`config.mk`:
```
export PLATFORM = ihp-sg13g2
export DESIGN_NAME = univ_shift_reg
export DESIGN_NICKNAME = d
export VERILOG_FILES = /design/src/rtl/univ_shift_reg.sv
export SDC_FILE = /design/constraint.sdc
export NUM_CORES = 1
export LEC_CHECK = 0
export ABC_AREA = 1
export BUFFER_PORTS_ARGS = -buffer_cell sg13g2_buf_1
export CAP_MARGIN = 40
export CORE_AREA = 22 22 85 88
export DETAILED_ROUTE_END_ITERATION = 7
export DIE_AREA = 0 0 107 110
export PLACE_DENSITY = 0.45
export SYNTH_ARGS = -nofsm -noshare
export SYNTH_HDL_FRONTEND = slang
export SYNTH_SLANG_ARGS = --single-unit
```
`constraint.sdc`:
```
create_clock -name CLK -period 0.8 [get_ports CLK]
set_input_delay 0.04 -clock CLK [delete_from_list [all_inputs] [get_ports CLK]]
set_output_delay 0.04 -clock CLK [all_outputs]
set_load 0.03 [all_outputs]
```
`src/rtl/univ_shift_reg.sv`:
```
// univ_shift_reg: hold/shift-right/shift-left/load register with serial word-completion tracking
`timescale 1ns/1ps
module univ_shift_reg #(
  parameter int WIDTH = 4,
  localparam int CW = $clog2(WIDTH)
) (
  input  logic             CLK,
  input  logic             CLR,
  input  logic             EN,
  input  logic [1:0]       MODE,
  input  logic             SIR,
  input  logic             SIL,
  input  logic [WIDTH-1:0] PIN,
  output logic [WIDTH-1:0] Q,
  output logic             SOR,
  output logic             SOL,
  output logic [CW-1:0]    BIT_CNT,
  output logic             WORD_VALID
);
  logic [WIDTH-1:0] r_q;
  logic [CW-1:0]    r_cnt;
  logic             r_wv;
  logic [WIDTH-1:0] w_next;
  logic             w_shift;
  logic             w_last;
  always_comb begin
    w_next  = MODE == 2'b01 ? {SIR, r_q[WIDTH-1:1]} :
              MODE == 2'b10 ? {r_q[WIDTH-2:0], SIL} :
              MODE == 2'b11 ? PIN : r_q;
    w_shift = EN && (MODE == 2'b01 || MODE == 2'b10);
    w_last  = r_cnt == CW'(WIDTH - 1);
  end
  always_ff @(posedge CLK or posedge CLR) begin
    if (CLR) begin
      r_q   <= '0;
      r_cnt <= '0;
      r_wv  <= 1'b0;
    end else begin
      r_wv <= w_shift && w_last;
      if (EN) r_q <= w_next;
      if (w_shift) r_cnt <= w_last ? '0 : r_cnt + CW'(1);
      else if (EN && MODE == 2'b11) r_cnt <= '0;
    end
  end
  assign Q          = r_q;
  assign SOR        = r_q[0];
  assign SOL        = r_q[WIDTH-1];
  assign BIT_CNT    = r_cnt;
  assign WORD_VALID = r_wv;
endmodule

```
[Yosys cells after proc, flatten, opt, wreduce, memory -nomap -nowiden]
Index checks and enable logic that the tools add are counted.
Widths: inputs -> output; s select.
Operators by class
  add/subtract/negate cells: 1
  equal/unequal tests: 4
  mux-type cells: 6
  reduce and logical (&&, ||, !) cells: 7
Operators by type and width (number)
  $mux 4: 3
  $eq 2x2->1 const B: 3
  $mux 2: 3
  $logic_and 1x1->1: 3
  $reduce_bool 3->1: 1
  $add 2x1->2 const B: 1
  $eq 2x1->1 const B: 1
  $reduce_and 2->1: 1
  $reduce_bool 2->1: 1
  $logic_or 1x1->1: 1
Word-level totals
  flip-flop bits (word level): 7
  output and inout bits: 9
  word-level logic and storage cells: 21

[Depth between registers and ports, before layout]
  word-level depth: 4
  mapped depth: 5
  gate-level depth less buffers: 5

[Least setup slack after synthesis]
OpenSTA, ideal clock, no wires.
  path kind: register to register
  start: register r_cnt[0] (netlist: BIT_CNT[0])
  end: register r_cnt[1] (netlist: BIT_CNT[1])
  arrival time: 493 ps
  required time: 673 ps
  setup slack: 180 ps
  cell stages (with the launch flop): 4
  path buffers: 0
  period minus slack after synthesis: 620 ps
  path through: dfrbpq_1 > xor2_1 > nand2_1 > o21ai_1
On the way
  cells in the longest elaborated chain, start to end: 3
  elaborated cells on any way between the ends: 4
Ends and longest elaborated chain
  start, declared: RTL line 21  | logic [CW-1:0] r_cnt;
  start signal, assigned: RTL line 41  | if (w_shift) r_cnt <= w_last ? '0 : r_cnt + CW'(1);
  $add 2x1->2 / $eq 2x2->1 (equally long branches): RTL line 41, 31
  $mux 2 * (2 in series): RTL line 41
Mark *: on every way between the ends. The rest lies on a longest branch, timed or not.
A chain may end at the register's enable or synchronous reset.

[Worst setup path after layout]
  start: register r_q[2] (netlist: Q[2])
  end: register r_q[3] (netlist: Q[3])
On the way
  cells in the longest elaborated chain, start to end: 2
Ends and longest elaborated chain
  start, declared: RTL line 20  | logic [WIDTH-1:0] r_q;
  start signal, assigned: RTL line 40  | if (EN) r_q <= w_next;
  $mux 4: RTL line 28  | MODE == 2'b10 ? {r_q[WIDTH-2:0], SIL} :
  $mux 4: RTL line 27  | w_next = MODE == 2'b01 ? {SIR, r_q[WIDTH-1:1]} :
No other way between the ends.

==> results.toml <==
[timing]
final.min_clock_period_ns = 0.586
tns_ns = 0
finalSetupViolCount = 0
rsz0062_at_grt = "false"
tightest_slew_ns = 0.275
fmax_ghz = 1.71
hold_viol_final = 0
drv_fanout = 0
fin_hold_ws_ns = 0.0934
finalClockSkew_ns = 0.00144
slew_violations = 0
period_share = 0.732
setup_ws_ns = 0.214
relSlewSlack = 0.890

[placed_design]
gp_congestion = 0.502
hpwl_mm = 1.49
portBuffers = 19
numPlacedInstances = 73
dp_slack_ns = 0.0459

[synth]
synthCells = 54
synthTopCellsByArea = "dfrbpq_1, nand3_1, nor2b_1, nand2_1, inv_1"
yosys.area.top_type = "dfrbpq_1"
ys_types = 13
synth_top_area_frac = 0.463
syn_nets = 65
synth.cell_area_um2 = 740
ys_ff_latch = 7
avgSynthCellArea_um2 = 13.7
yosysSeqAreaShare = 0.463
yosys_warnings = 1

[clock_tree]
clockBufferDepth = 2
htree_levels = 1
cts_buffers = 3
cts_resized = 0
clock-sinks = 7
cts-root-buf = "buf_2"
clk_latency_ns = 0.15
cts_tree = "built"
clk_pin_slew_ns = 0.04
cts_setup_buffers = 0
ctsHoldBuffers = 0

[global_route]
antenna_found_initial = 0
grt.total_usage = 0.0220
grt_pass1_wl_mm = 2.64
grt.overflow.total = 0
grt_start_max_net_pins = 8
grt_pass1_vias = 438

[layout]
drive_above_1_share = 0.0519
final_nets = 89
area_delta_synth_final_pct = 23.0
instances_no_fill = 77
n_antenna_cell = 0

[status]
outcome = "completed"

[run]
drv_cap = 0

[detailed_routing]
ant_nets = 0
dr.pass1.iters = 2
vias = 407
drc = 0
viasPerCell = 5.29
drt-initial-drc-count = 38
routed_wl_mm = 1.74
routedWlPerCell_um = 22.6

[floorplanning]
tap_cells = 0
rows = 17
ios = 20
core_um2 = 4040
dieArea_um2 = 11800
start_util = 0.183
dieHeight_um = 110
die_w_um = 107

[critical_path]
worst-path-max-fanout = 4
crit_path_end = "Q[3]"
reg2reg_slack_ns = 0.21
worst_setup_path_start_kind = "flop"
crit_type = "reg2reg"
cp-end-kind = "flop"
crit-reg2reg-launch = "Q[2]"
cp-startpoint = "Q[2]"
rr_worst_depth = 4
critPathArrivalTime_ns = 0.63
r2r-end = "Q[3]"
crit_required_ns = 0.84

[hold_path]
worstHoldPathCells = 3
hold_class = "in2reg"

[pwr]
p_leak_nw = 195
power_density_nw_per_um2 = 1080
ir_worst_vdd_mv = 2.33
p_total_w = 0.000986
==> where the power goes <==
group,switching [W],total (W),internal (W)
clock network,0.0000799,0.000158,0.0000777
logic,0.000158,0.000248,0.0000906
registers,0.0000353,0.000580,0.000545
==> final cells by class <==
| class | count | area (um2) |
|---|---|---|
| inverters | 7 | 38.1 |
| multi-input cells | 38 | 345 |
| flip-flops and latches | 7 | 343 |
| clock buffers | 3 | 27.2 |
| fillers | 301 | 3130 |
| repair buffers | 21 | 152 |
| clock inverters | 1 | 5.44 |
==> kinds of logic after synthesis <==
family                    count (synthesis)  synth area share
xor gates and xnor gates                  2            0.0392
AOI/OAI and AO/OA                         2            0.0245
and+or+nand+nor                          34             0.402
DFF                                       7             0.463
buffers and inverters                     9            0.0711
==> state kept, by name, indices dropped and copies added (netlist names) <==
name,count
Q,4
WORD_VALID,1
BIT_CNT,2
==> worst min-delay path by stage <==
stage,startpoint,endpoint,slack [ns]
after floorplan,EN,WORD_VALID,0.17
after global placement,EN,WORD_VALID,0.27
after detailed placement,EN,WORD_VALID,0.26
after CTS,EN,WORD_VALID,0.1
after global routing,EN,WORD_VALID,0.11
final,EN,WORD_VALID,0.09
==> layout by cell type, fill, tap and decap left out <==
cell	n
xor2_1	1
nand2b_1	4
buf_1	21
nor2b_1	8
nor4_1	1
nor2_1	2
inv_1	8
buf_2	3
dfrbpq_1	7
nand2_1	6
nor2_2	1
nand3_1	12
xnor2_1	1
o21ai_1	2
==> synth_stat cells <==
| cell | number |
|---|---|
| nand3_1 | 12 |
| nor2b_1 | 8 |
| dfrbpq_1 | 7 |
| inv_1 | 7 |
| nand2_1 | 6 |
| nand2b_1 | 4 |
| buf_1 | 2 |
| nor2_1 | 2 |
| o21ai_1 | 2 |
| nor2_2 | 1 |
| nor4_1 | 1 |
| xnor2_1 | 1 |
| xor2_1 | 1 |
==> per-stage QoR <==
step | util | area [um2]
2_1_floorplan | - | 740
3_3_place_gp | 0.217 | 878
3_5_place_dp | 0.217 | 878
4_1_cts | 0.225 | 911
5_1_grt | 0.225 | 911
6_report | 0.225 | 911
==> metal layers <==
| layer | track usage | wire length, um | vias to the layer above |
|---|---|---|---|
| Metal4 | 0 | 0 | 0 |
| Metal5 | 0 | 0 | - |
| Metal1 | - | - | 224 |
| Metal2 | 0.0458 | 758 | 183 |
| Metal3 | 0.0424 | 985 | 0 |
==> worst max-delay path, stage by stage, from the launching register on <==
cell and delay (ns):
dfrbpq_1 0.21, nand3_1 0.06, nand3_1 0.09, nor2b_1 0.08, nor2b_1 0.04
Power figures use the tool's default switching activity.
